--- config.mk ---
export PLATFORM = ihp-sg13g2
export DESIGN_NAME = alu_cmd_seq
export DESIGN_NICKNAME = d
export VERILOG_FILES = /design/src/rtl/alu_cmd_seq.sv
export SDC_FILE = /design/constraint.sdc
export NUM_CORES = 1
export LEC_CHECK = 0
export ABC_AREA = 1
export BUFFER_PORTS_ARGS = -buffer_cell sg13g2_buf_2
export CAP_MARGIN = 0
export CORE_MARGIN = 30
export CORE_UTILIZATION = 47
export DETAILED_ROUTE_END_ITERATION = 8
export PLACE_DENSITY = 0.71
export SYNTH_ARGS = -nofsm -noshare
export SYNTH_HDL_FRONTEND = slang
export SYNTH_SLANG_ARGS = --single-unit
--- constraint.sdc ---
create_clock -name clk0 -period 1.75 [get_ports clk0]
set_input_delay 0.175 -clock clk0 [delete_from_list [all_inputs] [get_ports clk0]]
set_output_delay 0.175 -clock clk0 [all_outputs]
set_load 0.05 [all_outputs]
--- src/rtl/alu_cmd_seq.sv ---
// alu_cmd_seq: issues LOAD / ALU commands to a register-file datapath, one per cycle.
// Define CMD_FIFO_EN to buffer commands in a 4-entry FIFO instead of a single holding register.
module alu_cmd_seq (
  input  logic        clk0,
  input  logic        rst_n0,
  input  logic        cmd_valid0,
  output logic        cmd_ready0,
  input  logic        cmd_kind0,
  input  logic [4:0]  cmd_ra0,
  input  logic [4:0]  cmd_rb0,
  input  logic [4:0]  cmd_rw0,
  input  logic [1:0]  cmd_aluc0,
  input  logic [31:0] cmd_imm0,
  input  logic        z0,
  input  logic        v0,
  output logic [4:0]  ra0,
  output logic [4:0]  rb0,
  output logic [4:0]  rw0,
  output logic        we0,
  output logic [31:0] rd0,
  output logic        s0,
  output logic [1:0]  aluc0,
  output logic        done0,
  output logic        zf0,
  output logic        vf0,
  output logic        halt0,
  input  logic        clear0,
  output logic [15:0] issued_cnt0
);

  typedef enum logic [1:0] {IDLE, ISSUE, HALT} state_t;
  localparam int CMD_W = 50;

  state_t      r_state;
  logic        r_halt, r_done, r_zf, r_vf, r_we, r_s;
  logic [4:0]  r_ra, r_rb, r_rw;
  logic [1:0]  r_aluc;
  logic [31:0] r_rd;
  logic [15:0] r_cnt;

  logic             w_halting, w_canIssue, w_push, w_bufEmpty, w_issue, w_pop, w_store;
  logic [CMD_W-1:0] w_inCmd, w_bufHead, w_issueCmd;

  // Command word layout: {kind, ra, rb, rw, aluc, imm}
  assign w_inCmd    = {cmd_kind0, cmd_ra0, cmd_rb0, cmd_rw0, cmd_aluc0, cmd_imm0};
  assign w_halting  = (r_state == ISSUE) && r_s && v0;
  assign w_canIssue = (r_state == IDLE) || ((r_state == ISSUE) && !w_halting);
  assign w_push     = cmd_valid0 && cmd_ready0;
  assign w_issue    = w_canIssue && (w_push || !w_bufEmpty);
  assign w_pop      = w_canIssue && !w_bufEmpty;
  // An empty buffer lets the incoming command bypass straight to issue.
  assign w_store    = w_push && !(w_canIssue && w_bufEmpty);
  assign w_issueCmd = w_bufEmpty ? w_inCmd : w_bufHead;

`ifdef CMD_FIFO_EN
  logic [CMD_W-1:0] r_fifo [4];
  logic [1:0]       r_wrPtr, r_rdPtr;
  logic [2:0]       r_count;

  assign w_bufEmpty = (r_count == 3'd0);
  assign w_bufHead  = r_fifo[r_rdPtr];
  assign cmd_ready0 = rst_n0 && (r_count != 3'd4);

  always_ff @(posedge clk0) begin
    if (!rst_n0) begin
      r_wrPtr <= 2'd0;
      r_rdPtr <= 2'd0;
      r_count <= 3'd0;
    end else begin
      if (w_store) begin
        r_fifo[r_wrPtr] <= w_inCmd;
        r_wrPtr         <= r_wrPtr + 2'd1;
      end
      if (w_pop)
        r_rdPtr <= r_rdPtr + 2'd1;
      r_count <= r_count + {2'b00, w_store} - {2'b00, w_pop};
    end
  end
`else
  logic [CMD_W-1:0] r_held;
  logic             r_heldValid;

  assign w_bufEmpty = !r_heldValid;
  assign w_bufHead  = r_held;
  // The holding register only fills when a command arrives as an ALU op halts.
  assign cmd_ready0 = rst_n0 && (((r_state == IDLE) && !r_heldValid) || (r_state == ISSUE));

  always_ff @(posedge clk0) begin
    if (!rst_n0) begin
      r_held      <= '0;
      r_heldValid <= 1'b0;
    end else if (w_store) begin
      r_held      <= w_inCmd;
      r_heldValid <= 1'b1;
    end else if (w_pop) begin
      r_heldValid <= 1'b0;
    end
  end
`endif

  always_ff @(posedge clk0) begin
    if (!rst_n0) begin
      r_state <= IDLE;
      r_halt  <= 1'b0;
      r_done  <= 1'b0;
      r_zf    <= 1'b0;
      r_vf    <= 1'b0;
      r_cnt   <= 16'd0;
      r_we    <= 1'b0;
      r_s     <= 1'b0;
      r_ra    <= 5'd0;
      r_rb    <= 5'd0;
      r_rw    <= 5'd0;
      r_aluc  <= 2'd0;
      r_rd    <= 32'd0;
    end else begin
      r_done <= (r_state == ISSUE);
      if (r_state == ISSUE)
        r_cnt <= r_cnt + 16'd1;
      if (clear0)
        r_vf <= 1'b0;
      if ((r_state == ISSUE) && r_s) begin
        r_zf <= z0;
        r_vf <= v0;
      end

      r_we   <= 1'b0;
      r_s    <= 1'b0;
      r_ra   <= 5'd0;
      r_rb   <= 5'd0;
      r_rw   <= 5'd0;
      r_aluc <= 2'd0;
      r_rd   <= 32'd0;

      if (w_issue) begin
        r_state <= ISSUE;
        r_we    <= 1'b1;
        r_s     <= w_issueCmd[49];
        r_rw    <= w_issueCmd[38:34];
        if (w_issueCmd[49]) begin
          r_ra   <= w_issueCmd[48:44];
          r_rb   <= w_issueCmd[43:39];
          r_aluc <= w_issueCmd[33:32];
        end else begin
          r_rd <= w_issueCmd[31:0];
        end
      end else if (w_halting) begin
        r_state <= HALT;
        r_halt  <= 1'b1;
      end else if (r_state == ISSUE) begin
        r_state <= IDLE;
      end else if ((r_state == HALT) && clear0) begin
        r_state <= IDLE;
        r_halt  <= 1'b0;
      end
    end
  end

  assign ra0         = r_ra;
  assign rb0         = r_rb;
  assign rw0         = r_rw;
  assign we0         = r_we;
  assign rd0         = r_rd;
  assign s0          = r_s;
  assign aluc0       = r_aluc;
  assign done0       = r_done;
  assign zf0         = r_zf;
  assign vf0         = r_vf;
  assign halt0       = r_halt;
  assign issued_cnt0 = r_cnt;

endmodule

* After elaboration in Yosys (flattened, before gate mapping)
Index checks and enable logic that the tools add are counted.
Storage, ports and cells: logic and storage cells 63, bits of input ports 56, bits in registers 124
Operators by class: add/subtract/negate cells 1, equal/unequal tests 3, bitwise operators 2, muxes and demuxes 13, reductions and logical operators 28
Operator list (number):
- $mux 50 | 1
- $add 16x1->16 const B | 1
- $logic_and 1x1->1 | 11
- $mux 1 | 9
- $mux 2 | 3
- $reduce_and 3->1 | 2
- $reduce_bool 2->1 | 3
- $reduce_bool 4->1 | 1
- $logic_not 1->1 | 3
- $logic_or 1x1->1 | 3
- $reduce_bool 3->1 | 1
- $reduce_or 3->1 | 1
- $eq 2x1->1 const B | 1
- $eq 2x2->1 const B | 1
- $logic_not 2->1 | 1
- $ne 2x2->1 const B | 1
- $not 1->1 | 2
- $reduce_and 2->1 | 1
- $reduce_or 2->1 | 1

* Logic depth before layout (Yosys ltp)
Gate-level depths: netlist of run 1.
word-level depth 10, mapped depth 13, gate-level depth less buffers 12

* Worst setup path after synthesis of run 1
Ideal clock, no wire load.
kind reg2reg, start register r_heldValid, end register r_aluc[0] (netlist: aluc0[0]), stages on the path, launching flop included 13, setup slack 0.047 ns, arrival time 1.579 ns, path buffers 2, cells stage by stage dfrbpq_1 -> buf_2 -> inv_2 -> nor2_1 -> nor3_1 -> and2_1 -> o21ai_1 -> nor2_1 -> inv_2 -> nor2_1 -> inv_1 -> buf_2 -> a21oi_1
Between the ends: word-level cells in the longest chain between the ends 8, elaborated cells on any way between the ends 9, classes of those cells mux (1); reduce/logical (8)
RTL lines:
- start: declaration | RTL line 81 | logic r_heldValid;
- start signal: assignment | RTL line 91 | r_heldValid <= 1'b0;
- start signal: assignment | RTL line 94 | r_heldValid <= 1'b1;
- start signal: assignment | RTL line 96 | r_heldValid <= 1'b0;
- $logic_not 1->1 | RTL line 86 | assign cmd_ready0 = rst_n0 && (((r_state == IDLE) && !r_heldValid) || (r_state == ISSUE));
- $logic_and 1x1->1 | RTL line 86
- $logic_or 1x1->1 | RTL line 86
- $logic_and 1x1->1 | RTL line 86
- via cmd_ready0 | RTL line 7 | output logic cmd_ready0,
- $logic_and 1x1->1 | RTL line 48 | assign w_push = cmd_valid0 && cmd_ready0;
- $logic_or 1x1->1 | RTL line 49 | assign w_issue = w_canIssue && (w_push || !w_bufEmpty);
- $logic_and 1x1->1 | RTL line 49
- $reduce_and 3->1 (no line)
- end signal: assignment | RTL line 143 | r_aluc <= w_issueCmd[33:32];
- end: declaration | RTL line 37 | logic [1:0] r_aluc;
The timed path passes the listed nets, and every way through them passes these cells. A chain may end at the register's enable or synchronous reset.

* Worst setup path in the final report of run 1
start register r_state[1], end register r_cnt[15] (netlist: issued_cnt0[15])
Between the ends: word-level cells in the longest chain between the ends 1
RTL lines:
- start: declaration | RTL line 34 | state_t r_state;
- start signal: assignment | RTL line 103 | r_state <= IDLE;
- start signal: assignment | RTL line 136 | r_state <= ISSUE;
- start signal: assignment | RTL line 148 | r_state <= HALT;
- $eq 2x1->1 | RTL line 118 | if (r_state == ISSUE)
- end signal: assignment | RTL line 119 | r_cnt <= r_cnt + 16'd1;
- end: declaration | RTL line 39 | logic [15:0] r_cnt;
No other way between the ends.

==> summary by stage, run 1 <==
Critical path
The endpoint class of the critical path is a flip-flop. The setup path with the least slack is of type reg2reg. The master of the slowest instance on the critical path is sg13g2_dfrbpq_1.

The endpoint arrival time on the critical path is 1870 ps. Along the worst path, the maximum fanout reaches 6. Walking the worst path, the cells encountered are inv_4, nand2_2, nor2_2, nand4_1, nor3_2, nand4_1, nor3_2, nand3_1, nand2b_2, nor2b_2.

The data required time at the worst endpoint is 1990 ps. STA classifies the critical path startpoint as a flip-flop. The critical path buffer and inverter count is 1. The largest single stage delay on the critical path is 220 ps.

The depth of the critical timing path with buffers and inverters included is 10. The cell count of the worst reg-to-reg path is 10. On the critical path the largest part of the delay comes from simple AND/OR/NAND/NOR gates.

Die
The row count is 37. The initial utilization of the core area, before any placement, comes to 47.82%. 128 I/O pins were placed.

The die height is 202.0 um. The overall die area is 40790 sq um. Measured along the x axis, the die boundary spans 202.0 um. Across the placement rows, the number of tap cells is 0. The floorplan step defined a core boundary enclosing 19800 sq um.

Pwr
The switching power is between 1 and 1.5 mW. The total design power is between 7 and 8 mW. The clock network accounts for 47.3% of the total power. The fraction of power consumed by sequential logic is 49.0%.

The total power per unit cell area is between 500 and 600 nW/um^2. The internal portion of total power is about 6.7 mW. The analysis attributes to cell leakage a power of 475.2 nW. The combinational share of power is 3.6%. IR analysis of the VDD net gives a maximum drop of 0.01810 V. Net switching is 15.36% of the power.

Synthesis
Each instance of the synthesized netlist takes up on average 17.07 sq um. The number of instances in the synthesized netlist is 555. The sequential share of the synthesized area is 64.14%.

The share of the synthesized area in the top cell type is 64.14%. The number of distinct standard cells referenced by the synthesized netlist is 22. The combined area of all synthesized cells is 9471 sq um. The number of warnings printed during yosys synthesis is 1. Sorting the synthesized cells by area gives the leading types as sg13g2_dfrbpq_1 64%, sg13g2_a21oi_1 10%, sg13g2_nand2_1 8.7%, sg13g2_o21ai_1 5.3%, sg13g2_inv_1 3.9%. The cell accounting for the most synthesized area is sg13g2_dfrbpq_1.

Synthesis inferred 124 register bits.

Finish
Compared with the post-synthesis result, the final layout area differs by 47.03%. The library cells used most frequently in the layout, excluding fill and tap cells, are 134 x sg13g2_buf_2, 124 x sg13g2_dfrbpq_1, 124 x sg13g2_tiehi. Leaving out fill and tap cells, the most frequent cell in the layout is sg13g2_buf_2. The fraction of the core area covered by cells at the end of the flow is 70.32%. Of the cells placed in the final design, the portion with a size suffix greater than 1 is between 20% and 30%.

After the last flow step, the layout net total stands at between 900 and 1000. The repair_antennas step left the layout with diodes totalling 0. The count of placed standard cells in the final layout, fillers left out is 924.

Route
Summing over every cut layer, the via total after detailed routing is ~4600. For this block, the initial DRC count from the detailed router was slightly below 200. The first detailed-routing pass ran for 4 iterations. The length of routed Metal4 wiring is roughly 360 um. Dividing the detail-routed wire length by the instance count gives 22.72 um. After detailed routing, the number of remaining DRC violations is 0. The via-per-instance ratio is 4.958. The sum of routed wire length over all layers is 20990 um. The number of nets with antenna violations after routing is 0. The length of routed Metal3 wiring is 8480 um. In the final routing, the length of wire on Metal2 measures 12150 um.

Place
At the end of routability-driven placement, the weighted congestion stood at 0.5466. Including well taps, the total number of placed cells is 825. The final HPWL from detailed placement is 15980 um. The port buffer count is ~130.

Global route
Entering global routing, the biggest net connects 17 pins. The initial antenna violation count came to 0. The global router's overall resource usage is between 6 and 7%. The number of global-route vias before repair is between 4000 and 5000. The wire length of the first global-routing pass is ~32000 um. The total overflow reported by the global router is 0.

Timing
The headroom to the max-slew limit is between 90 and 100%. The clock period minus worst slack is 1625 ps. The number of max-fanout violations in the final report was 1.

The final number of hold-violating endpoints is 0. The worst path uses 92.84% of the clock period. At the pin with the least slew margin, the transition time is 199.9 ps. The worst slack on hold paths is 12.84 ps. The setup skew after layout is 6.306 ps. Setup total negative slack on the finished layout was measured at 0 ps. Based on the critical path, the design can be clocked at up to 615.5 MHz. The count of final max-slew check failures is 0. The setup-violating endpoint count in the final report is 0.

Clocking
The maximum level of the CTS H-tree is 5. The root buffer cell chosen for the clock tree is sg13g2_buf_8. The CTS sink count is approximately 120. After clock tree synthesis, the clock-pin slew on the worst setup and hold paths is around 20 ps.

TritonCTS built the clock tree. The quantity of gates resized following cts is 0. The clock reaches the later pin of the worst-skew pair after 370 ps. Counting along the longest clock path gives a buffer depth of 3. The number of CTS-inserted buffers is 49.

Min path
The worst hold path stage count is 3. The tightest min-delay check is of the in2reg type.

Outcome
The flow ran to the end, but the final reports show violations. The final reports fail on max-fanout violations.

Job
The tool flagged a number of max-cap violations equal to 0.
tightest hold or removal path, stage by stage:
cell            delay [ps]
sg13g2_buf_2            60
sg13g2_nand2_1          40
sg13g2_a21oi_1          60
metal layers:
layer / GRT usage, % / part of all wire, % / vias to the layer above
Metal1: - / - / 2507
Metal4: 0 / 1.7 / 0
Metal2: 18.24 / 58 / 2002
Metal3: 10.06 / 40 / 72
Metal5: 0 / 0 / -
sequential cells by signal, indices dropped and copies added (netlist names), 2 cells and up:
register     cells
rb0              5
rd0             32
r_state          2
rw0              5
aluc0            2
r_held          50
issued_cnt0     16
ra0              5
synthesized netlist by cell type:
master,number
sg13g2_o21ai_1,55
sg13g2_nand4_1,3
sg13g2_inv_2,2
sg13g2_a21oi_1,104
sg13g2_and2_1,3
sg13g2_buf_2,3
sg13g2_tiehi,1
sg13g2_inv_4,1
sg13g2_nor3_1,15
sg13g2_dfrbpq_1,124
sg13g2_nand2b_2,1
sg13g2_inv_1,67
sg13g2_nor2b_2,1
sg13g2_buf_1,31
sg13g2_nand2_2,1
sg13g2_nand3b_1,1
sg13g2_nand2_1,113
sg13g2_nor2_1,23
sg13g2_nand3_1,2
sg13g2_nor3_2,2
sg13g2_nor2_2,1
sg13g2_nor2b_1,1
power by group through the flow:
| stage | Sequential [mW] | Clock (mW) | Combinational [mW] |
|---|---|---|---|
| after floorplan | 3.95 | 0 | 0.0871 |
| after global placement | 3.91 | 0 | 0.219 |
| after detailed placement | 3.91 | 0 | 0.222 |
| after CTS | 3.89 | 3.80 | 0.282 |
| after global routing | 3.89 | 3.93 | 0.315 |
| final | 3.89 | 3.75 | 0.288 |
per-stage QoR:
step	setup WS [ps]	area (sq um)
after global placement	222.5	11680
after detailed placement	123.2	11680
after CTS	110.6	13900
final	125.3	13930
after floorplan	46.79	10360
after global routing	-16.20	13930
cells by family after synthesis:
family / Yosys count / share of synthesized area, %
AO/OA/AOI/OAI: 159 / 15.23
buffers and inverters: 104 / 6.782
flip-flops: 124 / 64.14
other: 1 / 0.07663
AND/OR/NAND/NOR: 167 / 13.77
what timing repair did:
| action | in CTS | in global routing |
|---|---|---|
| setup endpoints to repair | 0 | 3 |
| hold endpoints to repair | 46 | 0 |
| hold buffers | 42 | 0 |
| setup buffers | 0 | 4 |
path summary, 6_finish.rpt:
kind / slack [ps] / startpoint / to
hold / removal: 10 / cmd_rw0[2] / rw0[2]
hold reg to reg: 280 / zf0 / zf0
setup reg to reg: 130 / r_state[1] / issued_cnt0[15]
setup / recovery: 130 / r_state[1] / issued_cnt0[15]
layout make-up:
class,count,area [sq um]
tie cells,124,899.9
clock inverters,4,21.77
clock buffers,49,1504
fillers,900,5879
multi-input cells,326,2747
inverters,70,390.1
flip-flops and latches,124,6075
repair buffers,227,2288
No activity file was read; power rests on OpenSTA's default activity.
==> run 2: changes to the inputs <==
--- a/config.mk
+++ b/config.mk
@@ -5,13 +5,14 @@
 export SDC_FILE = /design/constraint.sdc
 export NUM_CORES = 1
 export LEC_CHECK = 0
-export ABC_AREA = 1
 export BUFFER_PORTS_ARGS = -buffer_cell sg13g2_buf_2
 export CAP_MARGIN = 0
 export CORE_MARGIN = 30
 export CORE_UTILIZATION = 47
 export DETAILED_ROUTE_END_ITERATION = 8
-export PLACE_DENSITY = 0.71
+export GPL_TIMING_DRIVEN = 0
+export PLACE_DENSITY = 0.7
+export SKIP_LAST_GASP = 1
 export SYNTH_ARGS = -nofsm -noshare
 export SYNTH_HDL_FRONTEND = slang
 export SYNTH_SLANG_ARGS = --single-unit
==> summary by stage, run 2 <==
Pwr
Per report_power, the clock group accounts for 46.9% of the total. The switching power is 1.283 mW. The internal portion of total power is between 6 and 7 mW. Net switching is 15.93% of the power. Across the VDD grid, the largest voltage drop is 0.01451 V. The fraction of power consumed by sequential logic is 48.5%.

The analysis attributes to cell leakage a power of between 500 and 600 nW. Total power for the finished layout comes to 8.053 mW. Power spread over the standard cell area amounts to 545.0 nW/um^2. The combinational share of power is 4.7%.

Outcome
The flow ran to the end, but the final reports show violations. The checks that failed: max-fanout violations.

Timing
The maximum clock frequency is 622.0 MHz. The headroom to the max-slew limit is 90.61%. The number of max-fanout violations in the final report was 1. The count of final max-slew check failures came to 0. The post-route setup TNS is 0 ps. The final critical path takes up 91.86% of the cycle. The setup-violating endpoint count in the final report is 0. Setup repair after global routing left no endpoint under its margin.

After layout, the minimum clock period comes to 1608 ps. The final number of hold-violating endpoints is 0. For the final database, setup skew stands at between 15 and 20 ps. The slew at the pin with the worst max-slew slack is 235.4 ps.

Clocking
The clock slew seen by the registers of the worst setup and hold paths is about 20 ps. The H-tree generated during clock tree synthesis spans 5 levels. The buffer cell driving the clock tree root is sg13g2_buf_8.

The clock latency reported for the late side of the worst-skew pair is 370 ps. Clock tree synthesis inserted a total of between 40 and 50 buffers. The number of hold buffers added after CTS was 45. Buffers added to address setup during post-CTS repair amount to 0. Post-CTS repair changed the size of 0 cells.

The clock tree from TritonCTS is built. CTS saw roughly 120 sinks. The clock passes through at most 3 buffers.

Critical path
Traced cell by cell, the critical path runs through nor2b_2, and4_1, buf_8, buf_1, buf_4, buf_1, nand2_1, a21oi_1. The endpoint class of the critical path is a flip-flop. In this design, the stage delay of the slowest critical-path cell is 240 ps. The master of the slowest instance on the critical path is sg13g2_dfrbpq_1.

The cell repeated most along the worst path is sg13g2_buf_1. For the worst setup path, the data arrival time is 1840 ps. For the worst flop-to-flop path, the logic depth is 8. The data required time at the worst endpoint is 1980 ps. The critical path is of the reg2reg type.

The largest fanout of any net on the critical path is 8. STA classifies the critical path startpoint as a flip-flop.

Finish
In the final layout, the share of cells above drive strength 1 is 21.52%. The library cell used most frequently in the layout, excluding fill and tap cells, is sg13g2_buf_2. The antenna diode count is 0. The register with the most flip-flops in the layout has 50 of them. The post-layout net count is 1016. The top register by number of flip-flops is r_held. The synthesis-to-finish area growth is 44.97%. In the layout the commonest cells are 139 x sg13g2_buf_2, 124 x sg13g2_dfrbpq_1, 124 x sg13g2_tiehi.

Global route
The number of global-route vias before repair is about 5100. After global routing the overflow that remains totals 0. The pin count of the biggest net entering global routing is 17. The global router's overall resource usage is 7.400%.

The initial antenna violation count is 0. The first global-routing pass estimated roughly 36000 um of wire.

Route
The total via count after detailed routing is ~5000. Once detail routing completed, the nets flagged for antenna violations numbered 0. In the routed layout, each cell is associated on average with a via count of slightly above 5. The mean routed wirelength per cell is 24.47 um. Wires add up to 23540 um.

The number of DRC markers in iteration 0 is between 200 and 300. The first-pass iteration count of the detailed router is 4. The final routed DRC violation total is 0.

Place
Summed over all nets, the half-perimeter wirelength after detailed placement is 17640 um. The final estimated routing congestion in global placement is slightly above 0.5. In this run the tool buffered the top-level ports with 126 buffer cells.

Die
The floorplan step set the die width to 207.3 um. The number of top-level pins is 128. For this configuration, the core starts out at a cell density of approximately half. The core footprint is 21100 sq um.

The row count is 38. The die height is slightly above 200 um. The well-tap cell count is 0. The floorplan step defined a die boundary enclosing 42950 sq um.

Synthesis
The largest total area in the synthesized netlist belongs to sg13g2_dfrbpq_1. In the synthesized netlist the dominant register cell turns out to be sg13g2_dfrbpq_1. The per-instance average area after synthesis is 17.63 sq um.

Counting every instance in the synthesized netlist gives 578. The synthesized netlist contains 32 unique library cells. Sorting the synthesized cells by how often they occur yields 124 x sg13g2_dfrbpq_1, 113 x sg13g2_a21oi_1, 60 x sg13g2_nand2_1. The share of synthesized area in the top cell type comes to 59.61%. Among all cell types in the netlist, the one instantiated most often is sg13g2_dfrbpq_1.

Of the synthesized area, sequential elements account for 59.61%. For this run, the number of Yosys warnings is 1. The combined area of all synthesized cells is a little over 10000 sq um. The number of flip-flops and latches in the synthesized netlist is 124.

After synthesis, the cell types taking the most area are sg13g2_dfrbpq_1 60%, sg13g2_a21oi_1 10%, sg13g2_nand2b_1 4.8%, sg13g2_nor2b_1 4.5%, sg13g2_nand2_1 4.3%.

Job
Max-cap violations in this run came to 0.

Min path
Along the worst hold path, the cell count comes to 2. The type of the worst min-delay path is in2reg.
## run 2: cell count changes in the layout (fill, tap and decap cells not counted), sizes merged, moves of 4 or more
cell,previous run,this run
a21oi,104,114
buf,234,256
dlygate4sd3,42,47
inv,74,16
nand2,114,60
nand2b,1,54
nand3,2,7
nand3b,1,6
nor2,24,58
nor2b,2,51
nor3,17,1
o21ai,55,12
xor2,0,4
## run 2: layer usage
layer / track usage, % / wire [um] / up-vias
Metal1: - / - / 2638
Metal2: 19.45 / 13390 / 2209
Metal3: 10.99 / 9595 / 101
Metal4: 0.09275 / 553 / 2
Metal5: 0 / 1 / -
## run 2: final timing paths
check | start | slack, ps | to
worst max-delay path | r_state[0] | 140 | r_held[30]
worst min-delay path | rst_n0 | 20 | done0
worst max register to register | r_state[0] | 140 | r_held[30]
worst min register to register | r_held[6] | 300 | rd0[6]
## run 2: area by class of cell
class	count	area (sq um)
multi-input combinational	395	3507
timing repair buffer	208	2165
fill	969	6323
sequential	124	6075
clock inverter	4	21.77
inverter	12	67.13
tie	124	899.9
clock buffer	49	1504
buffer	46	535.2
## run 2: metrics by stage
step	util [%]	cells	area (sq um)	setup slack (ps)	hold slack, ps
floorplan	-	701	11080	534.7	280.8
global placement	57.95	827	12230	557.7	290.0
detailed placement	59.16	862	12480	163.9	293.5
CTS	69.87	960	14740	142.4	0.02068
global route	70.03	962	14770	57.38	14.74
finish	70.03	962	14770	142.4	15.94
## run 2: power groups by stage
stage                     combinational, mW  clock (mW)  sequential (mW)
after floorplan                       0.121           0             4.00
after global placement                0.291           0             3.93
after detailed placement              0.303           0             3.93
after CTS                             0.369        3.80             3.90
after global routing                  0.409        3.98             3.91
final                                 0.374        3.77             3.91
## run 2: worst max-delay path, delay by kind of cell, from the launching register on
kind                   cells  cell delay [ps]
buffers and inverters      4              650
DFF                        1              240
and+or+nand+nor            3              490
AOI/OAI and AO/OA          1              100
## run 2: cells by family after synthesis
logic type      share of synthesized area (%)
buf+inv                                 5.911
mux                                    0.1780
simple gates                            21.42
flops                                   59.61
compound gates                          11.96
other cells                           0.07121
xor+xnor                               0.8546
==> run 3: changes to the inputs <==
--- a/config.mk
+++ b/config.mk
@@ -9,9 +9,11 @@
 export CAP_MARGIN = 0
 export CORE_MARGIN = 30
 export CORE_UTILIZATION = 47
+export CTS_CLUSTER_SIZE = 5
 export DETAILED_ROUTE_END_ITERATION = 8
 export GPL_TIMING_DRIVEN = 0
 export PLACE_DENSITY = 0.7
+export RECOVER_POWER = 25
 export SKIP_LAST_GASP = 1
 export SYNTH_ARGS = -nofsm -noshare
 export SYNTH_HDL_FRONTEND = slang
==> constraint.sdc (replaced) <==
create_clock -name clk0 -period 1.95 [get_ports clk0]
set_input_delay 0.195 -clock clk0 [delete_from_list [all_inputs] [get_ports clk0]]
set_output_delay 0.195 -clock clk0 [all_outputs]
set_load 0.05 [all_outputs]
==> summary by stage, run 3 (synthesis gave the netlist of run 2 again) <==
Place
The final HPWL from detailed placement is 17640 um. Input and output buffers added on the ports amount to 126. The standard cell area after detailed placement is roughly 12000 sq um. The final estimated routing congestion in global placement is 0.5155.

Die
The flow inserted 0 tap cells. The row count is 38. The floorplan step defined a core boundary enclosing roughly 21000 sq um. approximately 130 I/O pins were placed. The die covers 42950 sq um. In this run the horizontal extent of the chip is 207.3 um. The initial standard-cell utilization of the core is 48.31%. From bottom edge to top edge, the die measures just over 200 um.

Critical path
The endpoint arrival time on the critical path is 1900 ps. The destination of the worst register-to-register timing path is r_held[30]. The largest stage delay on the critical path is about 240 ps.

The data required time at the worst endpoint is 2180 ps. In this run the critical register-to-register path is launched from r_state[0]. The startpoint type of the worst setup path is a flip-flop. Walking the worst path, the cells encountered are nor2b_1, and4_1, buf_8, buf_1, buf_4, buf_1, nand2_1, a21oi_1. The most critical setup path has its endpoint at r_held[30]. In this design, the critical path's most frequently occurring cell is sg13g2_buf_1.

The setup slack of the most critical reg-to-reg path is approximately 280 ps. The number of cells on the worst reg-to-reg path is 8. The master of the slowest instance on the critical path is sg13g2_nor2b_1. The largest fanout of any net on the critical path is 8.

STA classifies the critical path endpoint as a flip-flop. The critical path starts at r_state[0]. The type of the worst setup path is reg2reg.

Outcome
The run finished, with violations left. The final reports fail on max-fanout violations.

Route
The routed length on Metal2 is 13070 um. Wire segments on Metal3 add up to 9510 um in the final route. Once detail routing completed, the nets flagged for antenna violations numbered 0. For this block, the via count after detailed routing is 4882. The sum of routed wire length over all layers is roughly 23000 um. In the routed design, unresolved DRC markers number 0. The mean routed wirelength per cell is 24.38 um. The first routing iteration left 298 violations.

The length of routed Metal4 wiring is 487 um. The via-per-instance ratio is about 5.2. The first-pass iteration count of the detailed router is 4. In this run the top signal layer used is Metal4.

Clocking
The clock passes through at most 3 buffers. The clock latency reported for the late side of the worst-skew pair is 370 ps. The buffer cell driving the clock tree root is sg13g2_buf_8. Counting every sink on the clock net gives 124. Once the clock tree was built, the resizer swapped 0 gates to a different size. The number of CTS-inserted buffers is 49.

After clock tree synthesis, the clock-pin slew on the worst setup and hold paths is 20 ps. TritonCTS built the clock tree. The maximum level of the CTS H-tree is 5.

Finish
The antenna diode count is 0. The fraction of the core area covered by cells at the end of the flow is 68.37%. The register with the most flip-flops in the layout has 50 of them. The post-layout net count is 1000. The area of all placed cells without fillers is 14420 sq um. After filler insertion, the fill cell instance count of the layout stands at 1017.

The top cell types in the final layout, fill and taps aside, are 124 x sg13g2_dfrbpq_1, 124 x sg13g2_tiehi, 113 x sg13g2_a21oi_1. The top register by number of flip-flops is r_held. Relative to the synthesized area, the layout overhead comes to 41.53%. In the final layout, the share of cells above drive strength 1 is 16.81%.

Min path
In this run the most critical hold path is launched from cmd_imm0[31]. The type of the worst min-delay path is in2reg.

Pwr
The total power per unit cell area is 499.3 nW/um^2. Summing internal, switching and leakage power gives 7.202 mW. The maximum vdd drop is 0.01332 V. The leakage power is roughly 520 nW.

Timing
The number of max-fanout violations in the final report is 1. The count of final max-slew check failures came to 0. The setup-violating endpoint count in the final report is 0.

The maximum clock frequency is ~600 MHz. Measured against its own limit, the worst slew margin works out to 89.69%. The clock period minus worst slack is 1672 ps.

Setup repair after global routing left no endpoint under its margin. The worst slack on hold paths is 11.61 ps. The slew at the pin with the worst max-slew slack is around 260 ps.

The setup skew after layout is between 15 and 20 ps. The period utilization is between 80% and 90%. The final number of hold-violating endpoints is 0. In the final timing run, aggregate negative setup slack is 0 ps.

Global route
The number of global-route vias before repair is 4956. Global routing used 7.182% of the available tracks across all layers. The wire length of the first global-routing pass is 34550 um.

The initial antenna violation count is 0. The total overflow reported by the global router is 0. The pin count of the biggest net entering global routing is 17.

Job
Max-cap violations in this run came to 0.
## run 3: worst min-delay path by stage
stage                             to  slack [ps]  cells past startpoint
after global placement           zf0         290                      2
after detailed placement  r_held[24]         290                      2
after floorplan           r_held[24]         280                      2
after CTS                 r_held[38]         0.1                      3
final                     r_held[31]          10                      3
after global routing      r_held[26]           2                      3
## run 3: final cells by class
type                            instances  area [sq um]  area share [%]
Buffer                                 46         533.4           3.698
Sequential cell                       124          6075           42.11
Multi-Input combinational cell        395          3504           24.29
Inverter                               12         67.13          0.4654
Clock inverter                          4         21.77          0.1509
Tie cell                              124         899.9           6.239
Clock buffer                           49          1504           10.43
Timing Repair Buffer                  192          1820           12.62
## run 3: critical path: cells and delay by family (launching register included)
kind / cells / cell delay (ps)
DFF: 1 / 230
AOI/OAI and AO/OA: 1 / 90
buffers and inverters: 4 / 660
and+or+nand+nor: 3 / 570
## run 3: through the flow
| stage | worst slack (ps) | instances |
|---|---|---|
| finish | 278.3 | 946 |
| global route | 178.1 | 946 |
| CTS | 329.7 | 932 |
| detailed placement | 363.9 | 862 |
| global placement | 737.7 | 827 |
| floorplan | 734.7 | 701 |
## run 3: repair_timing
item / CTS / global route
hold buffers: 17 / 14
hold endpoints to repair: 17 / 14
setup buffers: 0 / 0
## run 3: where the power goes
group	internal, mW	switching, mW
registers	3.50	0.00887
clock network	2.43	0.955
logic	0.125	0.185
## run 3: layer usage
metal   vias up  global-route usage, %
Metal2     2166                  18.71
Metal3      110                  10.87
Metal4        0                      0
Metal5        -                      0
Metal1     2606                      -
